===== src/rtl/lfsr_10bit_unit.sv =====
// lfsr_10bit_unit: maximal-length Fibonacci LFSR with registered wrap tick
//   clk          rising-edge clock
//   rst_en       asynchronous active-low reset, loads SEED and clears the tick
//   sh_en        advance one step per clock while high
//   Q_out        current LFSR state (WIDTH bits)
//   max_tick_reg one-cycle pulse on the edge whose shift lands back on SEED
module lfsr_10bit_unit #(
    parameter int               WIDTH = 17,
    parameter logic [WIDTH-1:0] SEED  = WIDTH'(1)
) (
    input  logic             clk,
    input  logic             rst_en,
    input  logic             sh_en,
    output logic [WIDTH-1:0] Q_out,
    output logic             max_tick_reg
);
    // Tap bitmask per width: bit t-1 set for each tap t in the polynomial
    function automatic logic [23:0] tap_mask(input int w);
        case (w)
            3:       tap_mask = 24'h000006;
            4:       tap_mask = 24'h00000C;
            5:       tap_mask = 24'h000014;
            6:       tap_mask = 24'h000030;
            7:       tap_mask = 24'h000060;
            8:       tap_mask = 24'h0000B8;
            9:       tap_mask = 24'h000110;
            10:      tap_mask = 24'h000240;
            11:      tap_mask = 24'h000500;
            12:      tap_mask = 24'h000829;
            13:      tap_mask = 24'h00100D;
            14:      tap_mask = 24'h002015;
            15:      tap_mask = 24'h006000;
            16:      tap_mask = 24'h00D008;
            17:      tap_mask = 24'h012000;
            18:      tap_mask = 24'h020400;
            19:      tap_mask = 24'h040023;
            20:      tap_mask = 24'h090000;
            21:      tap_mask = 24'h140000;
            22:      tap_mask = 24'h300000;
            23:      tap_mask = 24'h420000;
            24:      tap_mask = 24'hE10000;
            default: tap_mask = 24'h000000;
        endcase
    endfunction

    localparam logic [WIDTH-1:0] TAPS     = WIDTH'(tap_mask(WIDTH));
    // An all-zero seed would lock the register, so it is replaced by 1
    localparam logic [WIDTH-1:0] SEED_EFF = (SEED == '0) ? WIDTH'(1) : SEED;

    logic [WIDTH-1:0] r_q;
    logic [WIDTH-1:0] w_next;
    logic             r_tick;
    logic             w_zero;
    logic             w_fb;

    always_comb begin
        w_zero = (r_q == '0);
        w_fb   = ^(r_q & TAPS);
        // Zero state is a lock-up (e.g. upset); recover by reloading the seed
        w_next = w_zero ? SEED_EFF : {r_q[WIDTH-2:0], w_fb};
    end

    always_ff @(posedge clk or negedge rst_en) begin
        if (!rst_en) begin
            r_q    <= SEED_EFF;
            r_tick <= 1'b0;
        end else begin
            if (sh_en) r_q <= w_next;
            r_tick <= sh_en && !w_zero && (w_next == SEED_EFF);
        end
    end

    assign Q_out        = r_q;
    assign max_tick_reg = r_tick;
endmodule


===== config.mk =====
export PLATFORM = ihp-sg13g2
export DESIGN_NAME = lfsr_10bit_unit
export DESIGN_NICKNAME = d
export VERILOG_FILES = /design/src/rtl/lfsr_10bit_unit.sv
export SDC_FILE = /design/constraint.sdc
export NUM_CORES = 1
export LEC_CHECK = 0
export BUFFER_PORTS_ARGS = -buffer_cell sg13g2_buf_2
export CAP_MARGIN = 20
export CORE_AREA = 18 18 81 84
export CTS_CLUSTER_SIZE = 8
export DETAILED_ROUTE_END_ITERATION = 10
export DIE_AREA = 0 0 99 102
export PLACE_DENSITY = 0.68
export SETUP_SLACK_MARGIN = 0.02
export SLEW_MARGIN = 30
export SYNTH_ARGS = -nofsm -noshare
export SYNTH_HDL_FRONTEND = slang
export SYNTH_SLANG_ARGS = --single-unit
export TNS_END_PERCENT = 10

===== constraint.sdc =====
create_clock -name clk -period 1.3 [get_ports clk]
set_input_delay 0.13 -clock clk [delete_from_list [all_inputs] [get_ports clk]]
set_output_delay 0.13 -clock clk [all_outputs]
set_load 0.02 [all_outputs]

# --- After elaboration in Yosys (flattened, before gate mapping) ---
# Cells that the tools add are included.
totals:
  regBits: 18
  input_bits: 3
  output_inout_bits: 18
  wordCells: 9
op_classes:
  n_eq_ne: 1
  muxes: 1
  reduce_logical: 5
op_table:
  columns: ["cell", "n"]
  rows:
  - ["17-bit by 1-bit equality test with 1-bit output, second input constant", 1]
  - ["17-bit logical NOT", 1]
  - ["17-bit two-way mux", 1]
  - ["17-bit parity", 1]
  - ["1-bit logical AND", 2]
  - ["1-bit logical NOT", 1]

# --- Logic depth before layout (Yosys ltp) ---
# Gate-level depths: netlist of run 1.
logic_depth:
  depth_word: 4
  depth_mapped: 4
  depth_no_buf: 4

# --- Worst setup path before layout of run 1 ---
# No wires, ideal clock.
synth_timing:
  path_kind: "reg-to-reg"
  start: "register r_q[0], in the netlist Q_out[0]"
  end: "register r_tick, in the netlist max_tick_reg"
  setup_ns: 0.119
  t_arrival_ns: 0.618
  required_time_ns: 1.181
  setup_slack_ns: 0.563
  path_stages_with_launch: 5
  path_buffers: 0
  synth_period_minus_slack_ns: 0.737
  path_cell_list: "dfrbpq_1 inv_4 nor4_2 and4_1 and3_1"
synth_between:
  elab_chain_len: 4
  word_cells_on_any_way: 6
  cone_classes: "eq/ne (1); mux (1); reduce/logical (4)"
synth_rtl:
  columns: ["item", "line_no", "rtl"]
  rows:
  - ["start: declaration", "50", "logic [WIDTH-1:0] r_q;"]
  - ["start signal: assignment", "68", "if (sh_en) r_q <= w_next;"]
  - ["17-bit logical NOT", "57", "w_zero = (r_q == '0);"]
  - ["17-bit two-way mux *", "60", "w_next = w_zero ? SEED_EFF : {r_q[WIDTH-2:0], w_fb};"]
  - ["via w_next[1]", "51", "logic [WIDTH-1:0] w_next;"]
  - ["17-bit by 1-bit equality test with 1-bit output *", "69", "r_tick <= sh_en && !w_zero && (w_next == SEED_EFF);"]
  - ["1-bit logical AND *", "69", null]
  - ["end signal: assignment", "69", null]
  - ["end: declaration", "52", "logic r_tick;"]
# Mark *: on every way through the listed nets, which the timed path passes. The rest lies on a longest branch.
# A chain may end at the register's enable or synchronous reset.

# --- Worst setup path in the final report of run 1 ---
layout_timing:
  start: "register r_q[7], in the netlist Q_out[7]"
  end: "register r_tick, in the netlist max_tick_reg"
layout_between:
  elab_chain_len: 4
  word_cells_on_any_way: 6
  cone_classes: "eq/ne (1); mux (1); reduce/logical (4)"
layout_rtl:
  columns: ["item", "line_no"]
  rows:
  - ["17-bit logical NOT", "57"]
  - ["17-bit two-way mux / 1-bit logical NOT (equally long branches)", "60, 69"]
  - ["17-bit by 1-bit equality test with 1-bit output / 1-bit logical AND (equally long branches)", "69"]
  - ["1-bit logical AND *", "69"]
# Mark *: on every way between the ends. The rest lies on a longest branch, timed or not.

==> results of run 1 <==
[worst min-delay path by stage]
| stage | start | end | cells past startpoint |
|---|---|---|---|
| global placement | Q_out[16] | max_tick_reg | 1 |
| detailed placement | rst_en | Q_out[14] | 1 |
| CTS | rst_en | Q_out[14] | 1 |
| global route | rst_en | Q_out[14] | 1 |
| finish | rst_en | Q_out[14] | 1 |
| floorplan | rst_en | Q_out[0] | 0 |
[critical path: stages (launching register included)]
cell and delay, ns:
dfrbpq_1 0.22, nor4_2 0.15, and4_1 0.19, and3_1 0.12
[cells in the mapped netlist]
| cell type | count |
|---|---|
| dfrbpq_1 | 18 |
| buf_4 | 1 |
| o21ai_1 | 2 |
| mux2_2 | 1 |
| and3_1 | 1 |
| nor2_1 | 1 |
| and4_1 | 1 |
| buf_2 | 1 |
| nand2_1 | 3 |
| buf_1 | 16 |
| inv_4 | 1 |
| nor4_2 | 4 |
| mux2_1 | 15 |
[metal layers]
layer   up-vias  wire (um)  share of wire [%]  global-route usage (%)
Metal5        -          0                  0                       0
Metal1      248          -                  -                       -
Metal3        4        960                 45                   5.240
Metal4        0         10               0.47                       0
Metal2      191       1156                 54                   8.463
[cell type report]
| cell class | instances | area (um^2) |
|---|---|---|
| sequential | 18 | 881.8 |
| inverter | 1 | 10.89 |
| fill | 247 | 2397 |
| clock buffer | 5 | 45.36 |
| multi-input combinational | 28 | 453.6 |
| clock inverter | 2 | 10.89 |
| timing repair buffer | 24 | 210.5 |
[report_power, final]
group	internal [mW]	switching (mW)	total (mW)
clock	0.0808	0.114	0.195
sequential	1.09	0.182	1.27
combinational	0.279	0.263	0.542
total	1.45	0.559	2.01
[cell families after synthesis]
kind of cell | synth area share [%]
simple gates | 9.646
mux | 19.66
compound gates | 1.221
flops | 59.34
buf+inv | 10.13
[layout by cell type, fill, tap and decap left out]
cell type / instances
buf_2: 25
dfrbpq_1: 18
mux2_1: 15
nor4_2: 4
buf_1: 4
nand2_1: 3
o21ai_1: 2
inv_1: 2
inv_4: 1
and4_1: 1
and3_1: 1
mux2_2: 1
nor2_1: 1
[stage by stage]
stage	util (%)	cell area, um^2	setup WS, ns
after floorplan	-	1486	0.5632
after global placement	38.82	1557	0.5176
after detailed placement	38.82	1557	0.5215
after CTS	40.23	1613	0.4944
after global routing	40.23	1613	0.4343
final	40.23	1613	0.5069
==> flow_metrics.env, run 1 <==
export IMPL_first_pass_iters=3
export IMPL_reg2reg_depth=3
export IMPL_vias_per_cell=5.679
export IMPL_synth_cell_type_count=13
export IMPL_cts_resized=0
export IMPL_syn_area_mm2=0.001486
export IMPL_gp_congestion=0.4586
export IMPL_r2r_start="Q_out[7]"
export IMPL_yosys_area_top_type_share_pct=59.34
export IMPL_drive_above_1_share_pct=39.74
export IMPL_finalPower_mw=2.011
export IMPL_synth_net_count=68
export IMPL_cts_tree="done"
export IMPL_nets=81
export IMPL_die_x_um=99
export IMPL_place_inst=71
export IMPL_synth_seq_cells=18
export IMPL_rows=17
export IMPL_nWellTaps=0
export IMPL_htree_levels=2
export IMPL_worstSetupPathType="reg2reg"
export IMPL_tightest_slew_ns=0.2209
export IMPL_finalHoldViolCount=0
export IMPL_synth_top_cell_by_area="dfrbpq_1"
export IMPL_clock_root_buffer="buf_2"
export IMPL_arrival_ns=0.86
export IMPL_grt_start_max_net_pins=9
export IMPL_critPathLaunch="Q_out[7]"
export IMPL_clkLatencyLatePin_ns=0.18
export IMPL_dieArea_mm2=0.01010
export IMPL_clk_pin_slew_ns=0.05
export IMPL_grt_pass1_wl_um=3412
export IMPL_ir_worst_vdd_uv=4022
export IMPL_yosysWarnings=1
export IMPL_rsz0062_at_grt="no"
export IMPL_finalCritPeriodShare_pct=61.00
export IMPL_hold_buffers=0
export IMPL_hold_worst_slack_ns=0.1286
export IMPL_r2r_end="max_tick_reg"
export IMPL_grt_usage_pct=3.348
export IMPL_worstSetupEndpoint="max_tick_reg"
export IMPL_start_kind="flop"
export IMPL_crit_fanout=4
export IMPL_cp_data_required_time_ns=1.37
export IMPL_min_period_ns=0.7931
export IMPL_wl_um=2127
export IMPL_diodes=0
export IMPL_start_util_pct=37.06
export IMPL_clock_path_buffers=2
export IMPL_final_setup_tns_ns=0
export IMPL_maxCapViolations=0
export IMPL_antenna_found_initial=0
export IMPL_seq_area_frac_synth_pct=59.34
export IMPL_wire_per_inst_um=27.27
export IMPL_postCtsSetupRepairBufs=0
export IMPL_drt_iter0_drc=14
export IMPL_power_density_mw_per_mm2=1247
export IMPL_core_mm2=0.004010
export IMPL_hpwlAfterDp_um=1649
export IMPL_cts_num_sinks=18
export IMPL_synth_cells=65
export IMPL_gr_total_overflow=0
export IMPL_port_buffers=20
export IMPL_dieHeight_um=102
export IMPL_total_leakage_power_nw=158.6
export IMPL_rrSetupSlack_ns=0.51
export IMPL_drv_fanout=0
export IMPL_endpoint_kind="flop"
export IMPL_vias=443
export IMPL_cts_buffers=5
export IMPL_grt_pass1_vias=521
export IMPL_synth_top_cells_by_area="dfrbpq_1 59%, mux2_1 18%, buf_1 7.8%"
export IMPL_area_growth_syn_to_layout_pct=8.547
export IMPL_slew_headroom_pct=91.19
export IMPL_skew_ns=0.002535
export IMPL_ios=21
export IMPL_largest_reg_flops=17
export IMPL_drc=0
export IMPL_drv_slew=0
export IMPL_status="finished, final reports clean"
export IMPL_final_cells=78
export IMPL_avgSynthCellArea_um2=22.86
export IMPL_antenna_left=0
export IMPL_setup_viol=0
export IMPL_hp_class="in2async"
export IMPL_fmax_ghz=1.261
Power figures use the tool's default switching activity.
==> run 2: changes to the inputs <==
==> constraint.sdc (replaced) <==
create_clock -name clk -period 0.8 [get_ports clk]
set_input_delay 0.08 -clock clk [delete_from_list [all_inputs] [get_ports clk]]
set_output_delay 0.08 -clock clk [all_outputs]
set_load 0.02 [all_outputs]
==> flow_metrics.env, run 2 (synthesized netlist as in run 1, its figures left out) <==
export IMPL_p_switching_mw=1.019
export IMPL_status="finished, final reports clean"
export IMPL_tightest_slew_ns=0.1336
export IMPL_clkLatencyLatePin_ns=0.19
export IMPL_clk_pin_slew_ns=0.06
export IMPL_max_stage_delay_ns=0.20
export IMPL_rsz0062_at_grt="yes"
export IMPL_final_core_util_pct=44.62
export IMPL_total_leakage_power_nw=147.5
export IMPL_maxCapViolations=0
export IMPL_crit_fanout=2
export IMPL_hold_worst_slack_ns=0.07095
export IMPL_cts_num_sinks=18
export IMPL_finalCritPeriodShare_pct=97.61
export IMPL_final_setup_tns_ns=0
export IMPL_dp_slack_ns=0.009791
export IMPL_drv_fanout=0
export IMPL_rows=17
export IMPL_setup_viol=0
export IMPL_gr_total_overflow=0
export IMPL_antenna_found_initial=0
export IMPL_worstSetupPathType="reg2reg"
export IMPL_grt_start_max_net_pins=9
export IMPL_nets=97
export IMPL_hold_buffers=0
export IMPL_min_period_ns=0.7808
export IMPL_placed_cell_area_mm2=0.001702
export IMPL_hpwlAfterDp_um=1992
export IMPL_skew_ns=0.004039
export IMPL_grt_pass1_vias=583
export IMPL_port_buffers=20
export IMPL_antenna_left=0
export IMPL_start_kind="flop"
export IMPL_wire_per_inst_um=27.78
export IMPL_cts_tree="done"
export IMPL_power_density_mw_per_mm2=1987
export IMPL_worstPathCellList="nor4_2 > and4_1 > and3_1"
export IMPL_hp_class="in2async"
export IMPL_area_growth_syn_to_layout_pct=20.39
export IMPL_power_share_sequential_pct=55.3
export IMPL_vias_per_cell=5.713
export IMPL_worst_slack_ns=0.01915
export IMPL_clock_root_buffer="buf_2"
export IMPL_drc=0
export IMPL_core_mm2=0.004010
export IMPL_fmax_ghz=1.281
export IMPL_clock_path_buffers=2
export IMPL_start_util_pct=37.06
export IMPL_dieHeight_um=102
export IMPL_gp_congestion=0.4597
export IMPL_nWellTaps=0
export IMPL_drive_above_1_share_pct=42.55
export IMPL_p_comb_share_pct=35.4
export IMPL_endpoint_kind="flop"
export IMPL_finalHoldViolCount=0
export IMPL_drt_iter0_drc=45
export IMPL_grt_usage_pct=3.942
export IMPL_crit_slowest_cell="dfrbpq_2"
export IMPL_final_cell_mix="28 x buf_2, 15 x dfrbpq_1, 15 x mux2_1"
export IMPL_arrival_ns=0.86
export IMPL_grt_pass1_wl_um=3931
export IMPL_cp_data_required_time_ns=0.88
export IMPL_layout_cells_most_common="buf_2"
export IMPL_largest_reg_flops=17
export IMPL_p_int_mw=2.535
export IMPL_htree_levels=2
export IMPL_clkPwrFrac_pct=9.3
export IMPL_fin_area_mm2=0.001789
export IMPL_drv_slew=0
export IMPL_sw_frac_of_total_pct=28.67
export IMPL_wl_um=2611
export IMPL_diodes=0
export IMPL_die_x_um=99
export IMPL_cts_buffers=5
export IMPL_fillers=253
export IMPL_first_pass_iters=5
export IMPL_ios=21
export IMPL_slew_headroom_pct=94.67
export IMPL_dieArea_mm2=0.01010
export IMPL_vias=537
export IMPL_ir_worst_vdd_uv=8556
## run 2: layout make-up
cell class,count,area [um^2],share of cell area (%)
multi-input cells,28,453.6,25.35
flip-flops and latches,18,887.2,49.59
clock inverters,2,10.89,0.6085
repair buffers,40,381.0,21.30
inverters,1,10.89,0.6085
clock buffers,5,45.36,2.535
## run 2: critical path, delay by kind of cell (launching register included)
kind          cells  cell delay [ns]
flops             1             0.20
simple gates      3             0.47
## run 2: what timing repair did
| item | CTS | global route |
|---|---|---|
| gates resized for setup | 2 | 4 |
| cloned | 0 | 0 |
| pin swaps | 4 | 0 |
| setup buffers | 1 | 0 |
| endpoints found under the setup margin | 1 | 3 |
## run 2: stage by stage
| stage | cells | power [mW] |
|---|---|---|
| 2_1_floorplan | 65 | 2.714 |
| 3_3_place_gp | 86 | 3.171 |
| 3_5_place_dp | 86 | 3.201 |
| 4_1_cts | 94 | 3.548 |
| 5_1_grt | 94 | 3.756 |
| 6_report | 94 | 3.554 |
## run 2: worst paths after layout
| path | startpoint | to | slack (ns) | cells past startpoint |
|---|---|---|---|---|
| max in group asynchronous | rst_en | Q_out[11] | 0.52 | 2 |
| min in group clk | sh_en | Q_out[16] | 0.16 | 2 |
| min reg2reg | Q_out[16] | max_tick_reg | 0.33 | 1 |
| max reg2reg | Q_out[1] | max_tick_reg | 0.02 | 3 |
| max | Q_out[1] | max_tick_reg | 0.02 | 3 |
| min | rst_en | Q_out[14] | 0.07 | 1 |
## run 2: per-layer routing
layer	vias up	routed length [um]	global-route usage, %
Metal1	280	-	-
Metal3	14	1100	5.797
Metal2	243	1442	10.44
Metal5	-	0	0
Metal4	0	68	0
## run 2: power groups by stage
stage	combinational [mW]	clock [mW]	sequential (mW)
2_1_floorplan	0.697	0	2.02
5_1_grt	1.36	0.391	2.00
4_1_cts	1.25	0.340	1.96
3_5_place_dp	1.23	0	1.98
6_report	1.26	0.332	1.96
3_3_place_gp	1.20	0	1.97
==> run 3: changes to the inputs <==
--- a/config.mk
+++ b/config.mk
@@ -5,13 +5,13 @@
 export SDC_FILE = /design/constraint.sdc
 export NUM_CORES = 1
 export LEC_CHECK = 0
+export ABC_AREA = 1
 export BUFFER_PORTS_ARGS = -buffer_cell sg13g2_buf_2
 export CAP_MARGIN = 20
-export CORE_AREA = 18 18 81 84
+export CORE_UTILIZATION = 40
 export CTS_CLUSTER_SIZE = 8
 export DETAILED_ROUTE_END_ITERATION = 10
-export DIE_AREA = 0 0 99 102
-export PLACE_DENSITY = 0.68
+export PLACE_DENSITY = 0.7
 export SETUP_SLACK_MARGIN = 0.02
 export SLEW_MARGIN = 30
 export SYNTH_ARGS = -nofsm -noshare
==> flow_metrics.env, run 3 <==
export IMPL_synth_compound_area_share_pct=8.713
export IMPL_yosysWarnings=1
export IMPL_dieHeight_um=97.89
export IMPL_postCtsSetupRepairBufs=0
export IMPL_synthMuxAreaShare_pct=2.408
export IMPL_wire_per_inst_um=21.45
export IMPL_skew_ns=0.004727
export IMPL_crit_slowest_cell="dfrbpq_1"
export IMPL_gp_congestion=0.4702
export IMPL_nets=115
export IMPL_yosys_area_top_type_share_pct=55.74
export IMPL_max_stage_delay_ns=0.24
export IMPL_endpoint_kind="flop"
export IMPL_synth_top_cell_by_area="dfrbpq_1"
export IMPL_grt_start_max_net_pins=9
export IMPL_first_pass_iters=4
export IMPL_dieArea_mm2=0.009582
export IMPL_worstSetupPathType="reg2reg"
export IMPL_vias_per_cell=5.393
export IMPL_synth_cells=97
export IMPL_rsz0062_at_grt="no"
export IMPL_yosys_area_share_simple_pct=19.04
export IMPL_clkLatencyLatePin_ns=0.19
export IMPL_finalHoldViolCount=0
export IMPL_cts_buffers=5
export IMPL_tightest_slew_ns=0.1348
export IMPL_syn_area_mm2=0.001582
export IMPL_final_cell_mix="28 x buf_2, 18 x dfrbpq_1, 11 x inv_1"
export IMPL_drive_above_1_share_pct=40.18
export IMPL_rows=16
export IMPL_port_buffers=20
export IMPL_arrival_ns=0.76
export IMPL_largest_reg_flops=17
export IMPL_grt_pass1_wl_um=4053
export IMPL_start_util_pct=41.92
export IMPL_start_kind="flop"
export IMPL_finalPower_mw=2.165
export IMPL_cp_data_required_time_ns=0.88
export IMPL_synth_comb_area_leader="simple AND/OR/NAND/NOR gates"
export IMPL_power_density_mw_per_mm2=1264
export IMPL_drv_fanout=0
export IMPL_finalCritPeriodShare_pct=84.73
export IMPL_antenna_left=0
export IMPL_final_cells=112
export IMPL_vias=604
export IMPL_synth_top_cells_by_area="dfrbpq_1 56%, buf_1 7.3%, nor2_2 6.9%"
export IMPL_synth_cell_type_count=18
export IMPL_ys_flop_type="dfrbpq_1"
export IMPL_fmax_ghz=1.475
export IMPL_seq_area_frac_synth_pct=55.74
export IMPL_antenna_found_initial=0
export IMPL_ir_worst_vdd_uv=10840
export IMPL_synth_net_count=100
export IMPL_hold_buffers=0
export IMPL_synth_seq_cells=18
export IMPL_maxCapViolations=0
export IMPL_synth_common_cells="18 x dfrbpq_1, 16 x buf_1, 10 x nand2_1, 10 x nor2_2, 9 x inv_1"
export IMPL_cts_resized=0
export IMPL_grt_usage_pct=4.171
export IMPL_clock_root_buffer="buf_2"
export IMPL_nWellTaps=0
export IMPL_drv_slew=0
export IMPL_place_inst=105
export IMPL_clk_pin_slew_ns=0.06
export IMPL_cp_top_family="simple AND/OR/NAND/NOR gates"
export IMPL_hp_class="in2async"
export IMPL_core_mm2=0.003774
export IMPL_cts_num_sinks=18
export IMPL_drt_iter0_drc=47
export IMPL_wl_um=2402
export IMPL_crit_fanout=3
export IMPL_final_setup_tns_ns=0
export IMPL_total_leakage_power_nw=134.8
export IMPL_min_period_ns=0.6778
export IMPL_yosys_cell_count_top_type="dfrbpq_1"
export IMPL_avgSynthCellArea_um2=16.31
export IMPL_layout_cells_most_common="buf_2"
export IMPL_status="finished, final reports clean"
export IMPL_htree_levels=2
export IMPL_ios=21
export IMPL_worstPathCellList="inv_4 > nor2_2 > nand2_2 > nor2_2 > nand2_2 > nand2_1 > nand2_1"
export IMPL_drc=0
export IMPL_worstPathBufferInverterCount=1
export IMPL_synth_xor_area_share_pct=0
export IMPL_clock_path_buffers=2
export IMPL_grt_pass1_vias=669
export IMPL_setup_viol=0
export IMPL_cts_tree="done"
export IMPL_diodes=0
export IMPL_slew_headroom_pct=94.62
export IMPL_area_growth_syn_to_layout_pct=8.257
export IMPL_die_x_um=97.89
export IMPL_hpwlAfterDp_um=1891
export IMPL_gr_total_overflow=0
run 3: cell types whose count changed in the layout (fill, tap and decap cells not counted), moves of 4 or more:
cell     delta
a21oi_1     +7
buf_1      -10
inv_1       +9
mux2_1     -14
nand2_1     +7
nand2_2     +4
nor2_1      +6
nor2_2     +10
nor4_2      -4
o21ai_1     +5
run 3: stage by stage:
step / area [um^2] / setup slack (ns) / hold slack [ns] / utilization, %
2_1_floorplan: 1582 / 0.1861 / 0.1770 / -
3_3_place_gp: 1657 / 0.1334 / 0.2786 / 43.89
3_5_place_dp: 1657 / 0.1282 / 0.2816 / 43.89
4_1_cts: 1713 / 0.1106 / 0.07858 / 45.38
5_1_grt: 1713 / 0.05555 / 0.06299 / 45.38
6_report: 1713 / 0.1222 / 0.08615 / 45.38
run 3: metal layers:
layer | up-vias | global-route usage (%) | wire length, um
Metal5 | - | 0 | 0
Metal4 | 0 | 0 | 57
Metal3 | 4 | 6.607 | 1111
Metal2 | 270 | 10.58 | 1233
Metal1 | 330 | - | -
run 3: logic make-up after synthesis:
| kind of cell | count (synthesis) |
|---|---|
| compound gates | 15 |
| mux | 2 |
| buf+inv | 29 |
| flops | 18 |
| simple gates | 33 |
run 3: power by group:
group	internal, mW	total, mW	switching [mW]
registers	1.37	1.47	0.0953
clock network	0.132	0.330	0.199
logic	0.150	0.366	0.217
run 3: cell type report:
class                           instances  area, um^2
Fill cell                             236        2061
Sequential cell                        18       881.8
Multi-Input combinational cell         50       477.2
Timing Repair Buffer                   27       237.7
Inverter                               10       59.88
Clock buffer                            5       45.36
Clock inverter                          2       10.89
run 3: worst paths after layout:
check | from | to | slack [ns] | cells after the start
worst max-delay path | Q_out[0] | Q_out[0] | 0.12 | 7
worst min-delay path | rst_en | Q_out[11] | 0.09 | 1
worst max register to register | Q_out[0] | Q_out[0] | 0.12 | 7
worst min register to register | Q_out[15] | Q_out[16] | 0.32 | 2
max in group asynchronous | rst_en | Q_out[4] | 0.51 | 2
min in group clk | sh_en | Q_out[14] | 0.12 | 3
run 3: worst register-to-register path, stage delays in order, from the launching register on:
cell      delay, ns
dfrbpq_1       0.24
inv_4          0.04
nor2_2         0.05
nand2_2        0.05
nor2_2         0.06
nand2_2        0.06
nand2_1        0.04
nand2_1        0.04
